===== config.mk =====
export PLATFORM = ihp-sg13g2
export DESIGN_NAME = activation_pipe
export DESIGN_NICKNAME = d
export VERILOG_FILES = /design/src/rtl/activation_pipe.sv
export SDC_FILE = /design/constraint.sdc
export NUM_CORES = 1
export LEC_CHECK = 0
export BUFFER_PORTS_ARGS = -buffer_cell sg13g2_buf_4
export CAP_MARGIN = 20
export CORE_ASPECT_RATIO = 1.2
export CORE_MARGIN = 18
export CORE_UTILIZATION = 45
export CTS_CLUSTER_DIAMETER = 200
export CTS_CLUSTER_SIZE = 8
export DETAILED_ROUTE_END_ITERATION = 8
export SLEW_MARGIN = 15
export SYNTH_ARGS = -nofsm -noshare
export SYNTH_HDL_FRONTEND = slang
export SYNTH_SLANG_ARGS = --single-unit

===== constraint.sdc =====
create_clock -name clk -period 1.7 [get_ports clk]
set_input_delay 0 -clock clk [delete_from_list [all_inputs] [get_ports clk]]
set_output_delay 0 -clock clk [all_outputs]
set_load 0.005 [all_outputs]

===== src/rtl/activation_pipe.sv =====
// activation_pipe: LUT-based sigmoid/tanh/ReLU/bypass unit; `define ACTIVATION_INTERP_EN adds linear interpolation.
// Latency: 3 register stages, accept-to-out_valid 3 cycles, 1 sample/cycle, order preserved.
// Backpressure: global stall, in_ready = !out_valid || out_ready; every stage holds while stalled.
module activation_pipe #(
    parameter int DATA_W     = 16,
    parameter int FRAC_W     = 8,
    parameter int LUT_ADDR_W = 7,
    parameter int SAT_LOG2   = 3,
    parameter int CNT_W      = 16
) (
    input  logic              clk,
    input  logic              rst_n,
    input  logic              in_valid,
    output logic              in_ready,
    input  logic [DATA_W-1:0] in_data,
    input  logic [1:0]        in_mode,
    output logic              out_valid,
    input  logic              out_ready,
    output logic [DATA_W-1:0] out_data,
    output logic [CNT_W-1:0]  sat_cnt
);
    localparam int S     = FRAC_W + SAT_LOG2 - LUT_ADDR_W;
    localparam int LUT_N = 1 << LUT_ADDR_W;
    localparam int MAG_W = DATA_W + 2;
    localparam logic [MAG_W-1:0]  SAT_TH = MAG_W'(1) << (FRAC_W + SAT_LOG2);
    localparam logic [DATA_W-1:0] ONE    = DATA_W'(1) << FRAC_W;
    localparam logic [1:0] MODE_SIG  = 2'b00;
    localparam logic [1:0] MODE_TANH = 2'b01;
    localparam logic [1:0] MODE_RELU = 2'b10;

    // Elaboration-time sigmoid: e^x by Taylor series in 64-fraction-bit fixed point,
    // x = i / 2^(LUT_ADDR_W-SAT_LOG2), then round(2^FRAC_W * e^x / (e^x + 1)).
    function automatic logic [DATA_W-1:0] sig_entry(input int i);
        logic [127:0] one, term, e, den, num;
        one  = 128'd1 << 64;
        term = one;
        e    = one;
        for (int n = 1; n < 80; n++) begin
            term = (term * 128'(i)) / (128'(n) << (LUT_ADDR_W - SAT_LOG2));
            e    = e + term;
        end
        den = e + one;
        num = (e << (FRAC_W + 1)) + den;
        return DATA_W'(num / (den << 1));
    endfunction

    logic [DATA_W-1:0] lut [LUT_N];
    for (genvar g = 0; g < LUT_N; g++) begin : g_lut
        localparam logic [DATA_W-1:0] ENTRY = sig_entry(g);
        assign lut[g] = ENTRY;
    end

    logic advance;
    assign advance  = !out_valid || out_ready;
    assign in_ready = advance;

    // Stage 1 (condition): magnitude is kept two bits wider so |0x8000| and 2|x| never overflow.
    logic                  in_neg, sat_in;
    logic [MAG_W-1:0]      x_ext, abs_in, mag_in;
    logic [LUT_ADDR_W-1:0] idx_in;
    assign in_neg = in_data[DATA_W-1];
    assign x_ext  = {{2{in_data[DATA_W-1]}}, in_data};
    assign abs_in = in_neg ? (~x_ext + 1'b1) : x_ext;
    assign mag_in = (in_mode == MODE_TANH) ? (abs_in << 1) : abs_in;
    assign sat_in = (mag_in >= SAT_TH);
    assign idx_in = LUT_ADDR_W'(mag_in >> S);

    logic                  vld1, neg1, sat1;
    logic [1:0]            mode1;
    logic [LUT_ADDR_W-1:0] idx1;
    logic [DATA_W-1:0]     x1;
    logic                  vld2, neg2, sat2;
    logic [1:0]            mode2;
    logic [DATA_W-1:0]     x2, lo2;

`ifdef ACTIVATION_INTERP_EN
    localparam int FW = (S > 0) ? S : 1;
    localparam int EW = DATA_W + S;
    logic [FW-1:0]     frac_in, frac1, frac2;
    logic [DATA_W-1:0] hi1, hi2;
    assign frac_in = (S > 0) ? mag_in[FW-1:0] : '0;
    assign hi1     = (idx1 == LUT_ADDR_W'(LUT_N - 1)) ? ONE : lut[LUT_ADDR_W'(idx1 + 1'b1)];
`endif

    // Stage 3 (finish)
    logic [DATA_W-1:0] s_val, sig_val, result;
`ifdef ACTIVATION_INTERP_EN
    logic signed [EW-1:0] diff, prod, interp;
    always_comb begin
        diff   = $signed(EW'(hi2)) - $signed(EW'(lo2));
        prod   = diff * $signed(EW'(frac2));
        interp = $signed(EW'(lo2)) + (prod >>> S);
        s_val  = sat2 ? ONE : DATA_W'(interp);
    end
`else
    assign s_val = sat2 ? ONE : lo2;
`endif

    always_comb begin
        sig_val = neg2 ? (ONE - s_val) : s_val;
        result  = x2;
        case (mode2)
            MODE_SIG:  result = sig_val;
            MODE_TANH: result = (sig_val << 1) - ONE;
            MODE_RELU: result = neg2 ? '0 : x2;
            default:   result = x2;
        endcase
    end

    always_ff @(posedge clk or negedge rst_n) begin
        if (!rst_n) begin
            vld1      <= 1'b0;
            neg1      <= 1'b0;
            sat1      <= 1'b0;
            mode1     <= '0;
            idx1      <= '0;
            x1        <= '0;
            vld2      <= 1'b0;
            neg2      <= 1'b0;
            sat2      <= 1'b0;
            mode2     <= '0;
            x2        <= '0;
            lo2       <= '0;
`ifdef ACTIVATION_INTERP_EN
            frac1     <= '0;
            frac2     <= '0;
            hi2       <= '0;
`endif
            out_valid <= 1'b0;
            out_data  <= '0;
            sat_cnt   <= '0;
        end else begin
            if (advance) begin
                vld1 <= in_valid;
                if (in_valid) begin
                    neg1  <= in_neg;
                    sat1  <= sat_in;
                    mode1 <= in_mode;
                    idx1  <= idx_in;
                    x1    <= in_data;
`ifdef ACTIVATION_INTERP_EN
                    frac1 <= frac_in;
`endif
                end
                vld2 <= vld1;
                if (vld1) begin
                    neg2  <= neg1;
                    sat2  <= sat1;
                    mode2 <= mode1;
                    x2    <= x1;
                    lo2   <= lut[idx1];
`ifdef ACTIVATION_INTERP_EN
                    frac2 <= frac1;
                    hi2   <= hi1;
`endif
                end
                out_valid <= vld2;
                if (vld2) begin
                    out_data <= result;
                end
            end
            if (in_valid && advance && !in_mode[1] && sat_in && !(&sat_cnt)) begin
                sat_cnt <= sat_cnt + 1'b1;
            end
        end
    end
endmodule


; ---- Yosys cells after proc, flatten, opt, wreduce, memory -nomap -nowiden
; Memory sizes are Yosys's and may differ from the RTL's. A register that Yosys moved wholly into a read port is not among the register bits.
; Index checks and enable logic that the tools add are counted.
[word_totals]
output_inout_bits = 34
mem_bits_ro = 2048
mem_count = 1
word_cells = 45
reg_bits = 82
[op_classes]
n_reduce_logical = 14
n_bitwise = 2
n_addsub = 4
magnitude_cmp = 1
n_mux = 6
eq_ne = 3
[mem_list]
columns = memory, depth, word_bits, read_ports, rd_ports_with_merged_regs, write_ports, line_no
row1 = (no name shown), 128, 16, 1, 1, 0, 151  ; lo2 <= lut[idx1];
[op_table]
columns = op, n
row1 = 16-bit 2-to-1 mux, 3
row2 = 16-bit one-hot mux with 3 select lines, 1
row3 = 18-bit 2-to-1 mux, 2
row4 = 18-bit by 1-bit adder with 18-bit output (second input constant), 1
row5 = 18-bit by 12-bit >= comparator with 1-bit output (second input constant), 1
row6 = 18-bit NOT, 1
row7 = 16-bit by 1-bit adder with 16-bit output (second input constant), 1
row8 = 16-bit AND reduction, 1
row9 = 16-bit by 9-bit subtractor with 16-bit output (second input constant), 1
row10 = 9-bit by 16-bit subtractor with 16-bit output (first input constant), 1
row11 = 7-bit NOT with 8-bit output, 1
row12 = 2-bit AND reduction, 3
row13 = 2-bit by 1-bit equality test with 1-bit output (second input constant), 2
row14 = 1-bit logical AND, 4
row15 = 1-bit zero test, 4
row16 = 2-bit equality test (second input constant), 1
row17 = 2-bit zero test, 1
row18 = 1-bit logical OR, 1

; ---- Longest topological paths before layout
; Gate-level depths: netlist of the first run.
[depth]
depth_word = 7
ltp_mapped = 8
depth_no_buf = 6

; ---- Worst setup path after synthesis of the first run
; Ideal clock, no wire load.
[synth_path]
path_type = register -> register
start = register sat_cnt[1]
end = register sat_cnt[2]
path_slack_ps = 452
t_arrival_ps = 1122
path_stages_with_launch = 9
required_time_ps = 1574
path_cell_list = dfrbpq_1 and4_1 buf_4 and4_2 and4_2 nor3_2 buf_8 nand3_1 xnor2_1
[synth_between]
elab_chain_len = 3
elab_cells_between_ends = 4
classes_between = add/sub (1) / reduce/logical (3)
[synth_lines]
columns = item, line_no
row1 = "start, declared", 20  ; output logic [CNT_W-1:0] sat_cnt
row2 = "start signal, assigned", 163  ; sat_cnt <= sat_cnt + 1'b1;
row3 = "parallel branches: the longest is 3 deep, another holds 16-bit by 1-bit adder with 16-bit output", -
; Several ways; the timed one is not identified.
; A chain may end at the register's enable or synchronous reset.

; ---- Worst setup path after layout of the first run
[layout_path]
start = input port in_data[4]
end = register sat_cnt[7]
[layout_between]
elab_chain_len = 7
[layout_lines]
columns = item, line_no
row1 = "start, declared", 15  ; input logic [DATA_W-1:0] in_data,
row2 = 18-bit NOT, 63  ; assign abs_in = in_neg ? (~x_ext + 1'b1) : x_ext;
row3 = 18-bit by 1-bit adder with 18-bit output, 63
row4 = 18-bit 2-to-1 mux (*), 63
row5 = 18-bit 2-to-1 mux (*), 64  ; assign mag_in = (in_mode == MODE_TANH) ? (abs_in << 1) : abs_in;
row6 = 18-bit by 12-bit >= comparator with 1-bit output (*), 65  ; assign sat_in = (mag_in >= SAT_TH);
row7 = 1-bit logical AND (*) (2 in series), 162  ; if (in_valid && advance && !in_mode[1] && sat_in && !(&sat_cnt)) begin
; Every way passes the cells marked *; elsewhere a longest branch is shown, timed or not.

==> results of run 1 <==
[power groups by stage]
| stage | clock network [mW] | logic, mW | registers, mW |
|---|---|---|---|
| after floorplan | 0 | 1.65 | 4.03 |
| after global placement | 0 | 2.19 | 4.26 |
| after detailed placement | 0 | 2.21 | 4.28 |
| after CTS | 2.10 | 2.25 | 4.26 |
| after global routing | 2.17 | 2.50 | 4.33 |
| final | 2.07 | 2.25 | 4.24 |
[how the worst min path moves through the flow]
stage                            from      end  slack, ns  cells after the start
after floorplan                 rst_n  idx1[0]        0.1                      0
after global placement    in_data[13]   x1[13]       0.20                      2
after detailed placement  in_data[13]   x1[13]       0.20                      2
after CTS                    in_valid  idx1[4]       0.01                      4
after global routing         in_valid  idx1[4]      0.007                      4
final                        in_valid  idx1[4]      0.008                      4
[registers in the layout, indices dropped and copies added (netlist names)]
signal     cells
vld2           1
sat2           1
x2            15
neg1           1
lo2            9
mode2          2
sat1           1
neg2           1
x1            15
out_data      16
idx1           7
vld1           1
sat_cnt       16
mode1          2
out_valid      1
[worst max-delay path: stages]
cell and delay, ns:
dlygate4sd3_1 0.37, buf_4 0.10, or4_2 0.26, nor3_2 0.13, a221oi_1 0.15, nor3_2 0.15
buf_1 0.20, nand4_1 0.18, xnor2_1 0.12
[stage by stage]
stage,instance area [um^2],std cells,setup WS [ns]
2_1_floorplan,9324,567,0.4520
3_3_place_gp,10030,627,0.2600
3_5_place_dp,10030,627,0.1985
4_1_cts,11100,668,0.1186
5_1_grt,11110,670,0.1041
6_report,11110,670,0.2151
[cell type report]
cell class                      count  area, um^2
Inverter                           28       157.9
Clock inverter                      7       38.10
Fill cell                        1120        9197
Timing Repair Buffer              135        1535
Multi-Input combinational cell    394        4271
Clock buffer                       17       749.3
Sequential cell                    89        4360
[cells by family after synthesis]
| family | Yosys count | synth area share |
|---|---|---|
| and+or+nand+nor | 194 | 0.1909 |
| AOI/OAI and AO/OA | 143 | 0.1630 |
| DFF | 89 | 0.4677 |
| buffers and inverters | 84 | 0.07434 |
| muxes | 39 | 0.07609 |
| xor gates and xnor gates | 18 | 0.02802 |
[cells in the final DEF, fill, tap and decap left out, types with 8 or more instances in the layout]
master         Yosys  layout
xnor2_1           16      16
buf_1             47      62
nand2b_1          19      19
and2_1            13      13
buf_4              2      55
buf_16             0      16
o21ai_1           50      50
dfrbpq_1          89      89
nor2_1            22      22
nand2_1           51      51
dlygate4sd3_1      0      17
a22oi_1           27      27
a21o_1            12      12
nor2b_1           12      12
a21oi_1           30      30
mux2_1            38      38
nor3_1            13      13
inv_1             27      34
nand3_1           20      20
nand4_1            8       8
a221oi_1          24      24
[what timing repair did]
item                                    in CTS  in global routing
hold buffers                                17                  0
endpoints found under the setup margin       0                  2
hold endpoints to repair                    19                  0
setup buffers                                0                  2
[metal layers]
| metal | GRT usage | vias to the layer above | routed length, um |
|---|---|---|---|
| Metal1 | - | 2282 | - |
| Metal2 | 0.2091 | 2028 | 9626 |
| Metal3 | 0.1113 | 144 | 7456 |
| Metal4 | 0.0002896 | 6 | 764 |
| Metal5 | 0 | - | 19 |
==> results.ini, run 1 <==
[timing]
setup_viol=0
tightestPinTransition_ns=0.3249
rsz0062_at_grt=no
skew_ns=0.007010
slew_violations=0
period_share=0.8735
slew_headroom=0.8704
holdWs_ns=0.008383
drv_fanout=1
fin_tns_setup_ns=0
hold_viol=0
fmax_mhz=673.4
final.min_clock_period_ns=1.485

[synthesis]
ys_ff_latch=89
yosys-top-cells-count=89 x dfrbpq_1, 51 x nand2_1, 50 x o21ai_1
syn-instance-count=567
ys_warn_count=1
yosysSeqAreaShare=0.4677
synth_area_um2=9324
yosysTopAreaCell=dfrbpq_1
synth_nets=589
synth_top_flop_cell=dfrbpq_1
ys_top_cells_by_area=dfrbpq_1 47%, mux2_1 7.4%, o21ai_1 4.9%
yosysMostFrequentCell=dfrbpq_1
synth_cell_types=36
synth_top_area_frac=0.4677
avgSynthCellArea_um2=16.44

[clocking]
clock_latency_ns=0.30
clockBufferDepth=2
path_clk_slew_ns=0.03
cts_sinks=89
tritoncts=built
htree_num_levels=4
cts_buffers=17
cts_resized=0
cts_root_buffer=buf_8

[worst_hold_path]
min_path_type=input pin to flop

[cells_and_area]
final_nets=687
antenna_cells=0
final_util=0.5471
drive_gt1_frac=0.1299
syn2layout_area_growth_pct=19.17

[floorplanning]
die_x_um=167.4
tap_cells=0
fp.dieH_um=193.7
initial_utilization=0.4591
dieArea_um2=32420
io_pins=56
std_cell_rows=41
coreArea_um2=20310

[routing]
first_iter_violations=311
post_drt_wl_per_cell_um=26.67
dr_total_vias=4460
vias_per_cell=6.657
final_antenna_net_count=0
dr.pass1.iters=5
drc=0
wirelength_um=17870

[global_route]
grt_start_max_net_pins=17
grt_overflow=0
grt_pass1_vias=4404
track_usage=0.07681
grt_pass1_wl_um=28570
antenna_found_initial=0

[critical_path]
crit_type=input pin to flop
critPathCapture=sat_cnt[7]
reg2reg_depth=7
cp-start-kind=input pin
crit_start=in_data[4]
crit_path_end_kind=flop
ff2ff_setup_slack_ns=0.23
reg2reg_to=sat_cnt[7]
r2r-start=sat_cnt[1]
required_ns=1.88
worst-path-max-fanout=8
critPathArrivalTime_ns=1.66

[place]
gp_congestion=0.5276
dpl.hpwl_um=14020
port_buffers=55

[run_status]
failed_checks=fanout limit
status=finished with violations

[power]
swShare=0.2596
switchingPower_mw=2.222
clock_power_share=0.241
p_seq_frac=0.495
p_int_mw=6.338
power.density_nw_per_um2=770.5
ir_drop_v=0.01702
power.total_mw=8.561
cellLeakagePower_nw=653.8
combPwrFrac=0.263

[job]
cap_violations=0

(Power assumes the default switching activity.)
==> run 2, diff against run 1 <==
--- a/config.mk
+++ b/config.mk
@@ -6,13 +6,13 @@
 export NUM_CORES = 1
 export LEC_CHECK = 0
 export BUFFER_PORTS_ARGS = -buffer_cell sg13g2_buf_4
-export CAP_MARGIN = 20
 export CORE_ASPECT_RATIO = 1.2
 export CORE_MARGIN = 18
 export CORE_UTILIZATION = 45
 export CTS_CLUSTER_DIAMETER = 200
 export CTS_CLUSTER_SIZE = 8
 export DETAILED_ROUTE_END_ITERATION = 8
+export RECOVER_POWER = 100
 export SLEW_MARGIN = 15
 export SYNTH_ARGS = -nofsm -noshare
 export SYNTH_HDL_FRONTEND = slang
==> run 2 against run 1 <==
The run still ends with fanout limit unresolved. Combinational power decreased by 2%. Clock power about the same. Register-to-register slack about the same. Clock skew about the same. Routed wire length increased by 0.29%. Critical path depth unchanged. Largest power group unchanged. Sequential share of layout area increased by 0.084 points. Die area unchanged. Largest cell class unchanged. First-iteration DRC count decreased by 3.2%. Critical path type unchanged.
==> results.ini, run 2 (synthesized netlist as in run 1, its figures left out) <==
[power]
power.density_nw_per_um2=766.3
swShare=0.2588
combPwrFrac=0.260
ir_drop_v=0.01704
power.total_mw=8.496
p_int_mw=6.297
switchingPower_mw=2.199
cellLeakagePower_nw=648.7
clock_power_share=0.243
p_seq_frac=0.497

[global_route]
grt_start_max_net_pins=17
antenna_found_initial=0
grt_pass1_vias=4404
grt_pass1_wl_um=28570
grt_overflow=0
track_usage=0.07681

[run_status]
status=finished with violations
failed_checks=fanout limit

[critical_path]
worst-path-max-fanout=8
max_stage_delay_ns=0.38
crit_family=simple AND/OR/NAND/NOR gates
cpMostUsedCell=nor3_2
crit_path_end_kind=flop
cp_cell_sequence=dlygate4sd3_1 > buf_4 > or4_2 > nor3_2 > a221oi_1 > nor3_2 > buf_1 > nand4_1 > xnor2_1
slowest_stage=dlygate4sd3_1
required_ns=1.88
crit_type=input pin to flop
cp.buffers_inverters=3
critPathArrivalTime_ns=1.67
cp-start-kind=input pin

[cells_and_area]
final_nets=687
antenna_cells=0
final_area_um2=11090
reg_top3=out_data (16), sat_cnt (16)
fin_cells=670
final_common_cell=dfrbpq_1
final_cell_mix=89 x dfrbpq_1, 65 x buf_1, 51 x nand2_1
syn2layout_area_growth_pct=18.91
drive_gt1_frac=0.07164

[place]
dpl.cell_count=627
gp_congestion=0.5276
dpl.hpwl_um=14020
postPlaceCellArea_um2=10030
port_buffers=55

[routing]
vias_per_cell=6.688
dr.pass1.iters=5
drc=0
final_antenna_net_count=0
dr_total_vias=4481
wirelength_um=17920
post_drt_wl_per_cell_um=26.74
first_iter_violations=301

[clocking]
clockBufferDepth=2
cts_root_buffer=buf_8
path_clk_slew_ns=0.03
cts_sinks=89
tritoncts=built
cts_buffers=17
htree_num_levels=4
clock_latency_ns=0.30

[floorplanning]
dieArea_um2=32420
io_pins=56
fp.dieH_um=193.7
die_x_um=167.4
coreArea_um2=20310
initial_utilization=0.4591
std_cell_rows=41
tap_cells=0

[timing]
fin_tns_setup_ns=0
slew_violations=0
final.min_clock_period_ns=1.490
fmax_mhz=671.1
drv_fanout=1
hold_viol=0
setup_viol=0
rsz0062_at_grt=no
slew_headroom=0.8781
skew_ns=0.006840
holdWs_ns=0.008073
period_share=0.8766
tightestPinTransition_ns=0.3058

[worst_hold_path]
min_path_type=input pin to flop

[job]
cap_violations=0

## run 2: worst reg2reg max path, stage delays in order, from the launching register on
cell	delay, ns
dfrbpq_1	0.23
and4_1	0.26
and4_1	0.23
and4_2	0.21
nor3_2	0.06
buf_1	0.16
nand3_1	0.09
xnor2_1	0.10
## run 2: timing repair
item / in CTS / in global routing
hold buffers: 17 / 0
setup buffers: 0 / 2
setup endpoints to repair: 0 / 2
endpoints found under the hold margin: 19 / 0
gates resized for setup: 0 / 0
## run 2: final timing paths
path	cells after the start	slack, ns	from	endpoint
setup / recovery	9	0.21	in_data[4]	sat_cnt[7]
hold / removal	4	0.008	in_valid	idx1[4]
setup reg to reg	7	0.24	sat_cnt[1]	sat_cnt[2]
hold reg to reg	2	0.28	out_data[2]	out_data[2]
max in group asynchronous	5	0.62	rst_n	sat_cnt[12]
min in group asynchronous	2	0.39	rst_n	idx1[0]
## run 2: layout make-up
class                      instances  area (um^2)
clock inverter                     7        38.10
multi-input combinational        394         4264
timing repair buffer             135         1519
sequential                        89         4360
clock buffer                      17        749.3
fill                            1121         9221
inverter                          28        157.9
## run 2: power groups by stage
stage                     sequential [mW]  combinational [mW]  clock, mW
after floorplan                      4.03                1.65          0
after global placement               4.26                2.19          0
after detailed placement             4.28                2.21          0
after CTS                            4.26                2.25       2.10
after global routing                 4.31                2.46       2.17
final                                4.22                2.21       2.06
## run 2: per-layer routing
metal,share of wire,wire (um),GRT usage,vias up
Metal3,0.42,7468,0.1113,151
Metal2,0.54,9698,0.2091,2042
Metal1,-,-,-,2282
Metal5,0.0012,21,0,-
Metal4,0.041,730,0.0002896,6
## run 2: per-stage QoR
stage            util  worst slack, ns
2_1_floorplan       -           0.4520
3_3_place_gp   0.4940           0.2600
3_5_place_dp   0.4940           0.1985
4_1_cts        0.5464           0.1186
5_1_grt        0.5460           0.1040
6_report       0.5460           0.2098
==> run 3, diff against run 2 <==
--- a/config.mk
+++ b/config.mk
@@ -6,12 +6,15 @@
 export NUM_CORES = 1
 export LEC_CHECK = 0
 export BUFFER_PORTS_ARGS = -buffer_cell sg13g2_buf_4
+export CELL_PAD_IN_SITES_DETAIL_PLACEMENT = 0
+export CELL_PAD_IN_SITES_GLOBAL_PLACEMENT = 1
 export CORE_ASPECT_RATIO = 1.2
 export CORE_MARGIN = 18
 export CORE_UTILIZATION = 45
 export CTS_CLUSTER_DIAMETER = 200
 export CTS_CLUSTER_SIZE = 8
 export DETAILED_ROUTE_END_ITERATION = 8
+export PLACE_DENSITY_LB_ADDON = 0.1
 export RECOVER_POWER = 100
 export SLEW_MARGIN = 15
 export SYNTH_ARGS = -nofsm -noshare
==> run 3 against run 2 <==
The run still ends with fanout limit unresolved. Non-clock buffer count shrank 4. Global-route usage up 0.056 points. Largest power group unchanged. Critical path type unchanged. Die area stayed put. Cell count decreased by 0.60%. Setup slack worse by 0.054 ns. Via count down 2.5%. Sequential cell count unchanged.
==> results.ini, run 3 (synthesized netlist as in run 1, its figures left out) <==
[run_status]
status=finished with violations
failed_checks=fanout limit

[global_route]
grt_pass1_wl_um=28760
track_usage=0.07736
antenna_found_initial=0
grt_pass1_vias=4410
grt_overflow=0
grt_start_max_net_pins=17

[cells_and_area]
final_nets=683
final_common_cell=dfrbpq_1
antenna_cells=0
reg_top3=out_data (16), sat_cnt (16)
final_cell_mix=89 x dfrbpq_1, 59 x buf_1, 51 x nand2_1
fillers=1109
drive_gt1_frac=0.07658
syn2layout_area_growth_pct=18.74

[timing]
slew_violations=0
tightestPinTransition_ns=0.3633
slew_headroom=0.8551
fmax_mhz=647.7
rsz0062_at_grt=no
fin_ws_ns=0.1560
skew_ns=0.004982
fin_tns_setup_ns=0
drv_fanout=1
setup_viol=0
period_share=0.9083
hold_viol=0
final.min_clock_period_ns=1.544

[floorplanning]
std_cell_rows=41
fp.dieH_um=193.7
initial_utilization=0.4591
io_pins=56
tap_cells=0
dieArea_um2=32420
die_x_um=167.4
coreArea_um2=20310

[critical_path]
cp-start-kind=input pin
crit_path_end_kind=flop
required_ns=1.87
cp_cell_sequence=dlygate4sd3_1 > buf_4 > or4_2 > nor3_2 > a221oi_1 > nor3_2 > buf_1 > nand4_1 > xnor2_1
max_stage_delay_ns=0.37
critPathArrivalTime_ns=1.72
crit_start=in_data[3]
reg2reg_depth=7
cpMostUsedCell=nor3_2
slowest_stage=dlygate4sd3_1
r2r-start=out_valid
reg2reg_to=sat_cnt[7]
crit_type=input pin to flop
worst-path-max-fanout=7
ff2ff_setup_slack_ns=0.25

[power]
ir_drop_v=0.02142
switchingPower_mw=2.188
clock_power_share=0.242
combPwrFrac=0.263
swShare=0.2580
power.density_nw_per_um2=766.0
p_int_mw=6.292
cellLeakagePower_nw=648.5
p_seq_frac=0.495

[place]
pre_cts_ws_ns=0.2042
gp_congestion=0.5176
port_buffers=55
dpl.hpwl_um=14090

[job]
cap_violations=0

[worst_hold_path]
hold_path_end=idx1[6]
whs_path_depth=3
min_path_type=input pin to flop
hold_start=in_data[15]

[routing]
wirelength_um=17970
dr.pass1.iters=4
vias_per_cell=6.559
drc=0
post_drt_wl_per_cell_um=26.98
dr_total_vias=4368
final_antenna_net_count=0
first_iter_violations=337

[clocking]
cts_sinks=89
tritoncts=built
htree_num_levels=4
clockBufferDepth=2
cts_buffers=17
clock_latency_ns=0.29
cts_root_buffer=buf_8
path_clk_slew_ns=0.03
cts_resized=0

-- run 3: metrics by stage --
| step | hold slack [ns] | cell area [um^2] | std cells | utilization | power, mW |
|---|---|---|---|---|---|
| final | 0.01995 | 11070 | 666 | 0.5452 | 8.481 |
| after detailed placement | 0.2030 | 10020 | 624 | 0.4933 | 6.511 |
| after global routing | 0.04007 | 11070 | 666 | 0.5452 | 8.929 |
| after global placement | 0.2018 | 10020 | 624 | 0.4933 | 6.479 |
| after floorplan | 0.09701 | 9324 | 567 | - | 5.682 |
| after CTS | 0.02120 | 11100 | 666 | 0.5466 | 8.621 |
-- run 3: power groups by stage --
stage               sequential (mW)  clock [mW]  combinational, mW
floorplan                      4.03           0               1.65
global placement               4.24           0               2.24
detailed placement             4.26           0               2.25
CTS                            4.24        2.10               2.29
global route                   4.29        2.16               2.48
finish                         4.20        2.06               2.23
-- run 3: cell type report --
| cell class | instances | area, um^2 | share of cell area |
|---|---|---|---|
| clock buffers | 17 | 749.3 | 0.06768 |
| clock inverters | 7 | 38.10 | 0.003441 |
| inverters | 28 | 157.9 | 0.01426 |
| multi-input cells | 394 | 4266 | 0.3853 |
| flip-flops and latches | 89 | 4360 | 0.3938 |
| repair buffers | 131 | 1501 | 0.1355 |
-- run 3: worst max path at each step --
stage,endpoint
floorplan,sat_cnt[2]
global placement,sat_cnt[7]
global route,sat_cnt[7]
finish,sat_cnt[7]
detailed placement,sat_cnt[7]
CTS,sat_cnt[7]
-- run 3: critical path, delay by kind of cell --
family          cells  cell delay, ns
buf+inv             3            0.62
compound gates      1            0.16
simple gates        4            0.81
xor+xnor            1            0.12
-- run 3: repair_timing --
| item | in CTS | in global routing |
|---|---|---|
| endpoints found under the setup margin | 0 | 1 |
| endpoints found under the hold margin | 19 | 0 |
| hold buffers | 18 | 0 |
| setup buffers | 0 | 0 |
-- run 3: metal layers --
metal	vias to the layer above	track usage	wire length, um
Metal1	2271	-	-
Metal2	1992	0.2062	9633
Metal3	105	0.1134	7591
Metal4	0	0.003040	741
Metal5	-	0	0
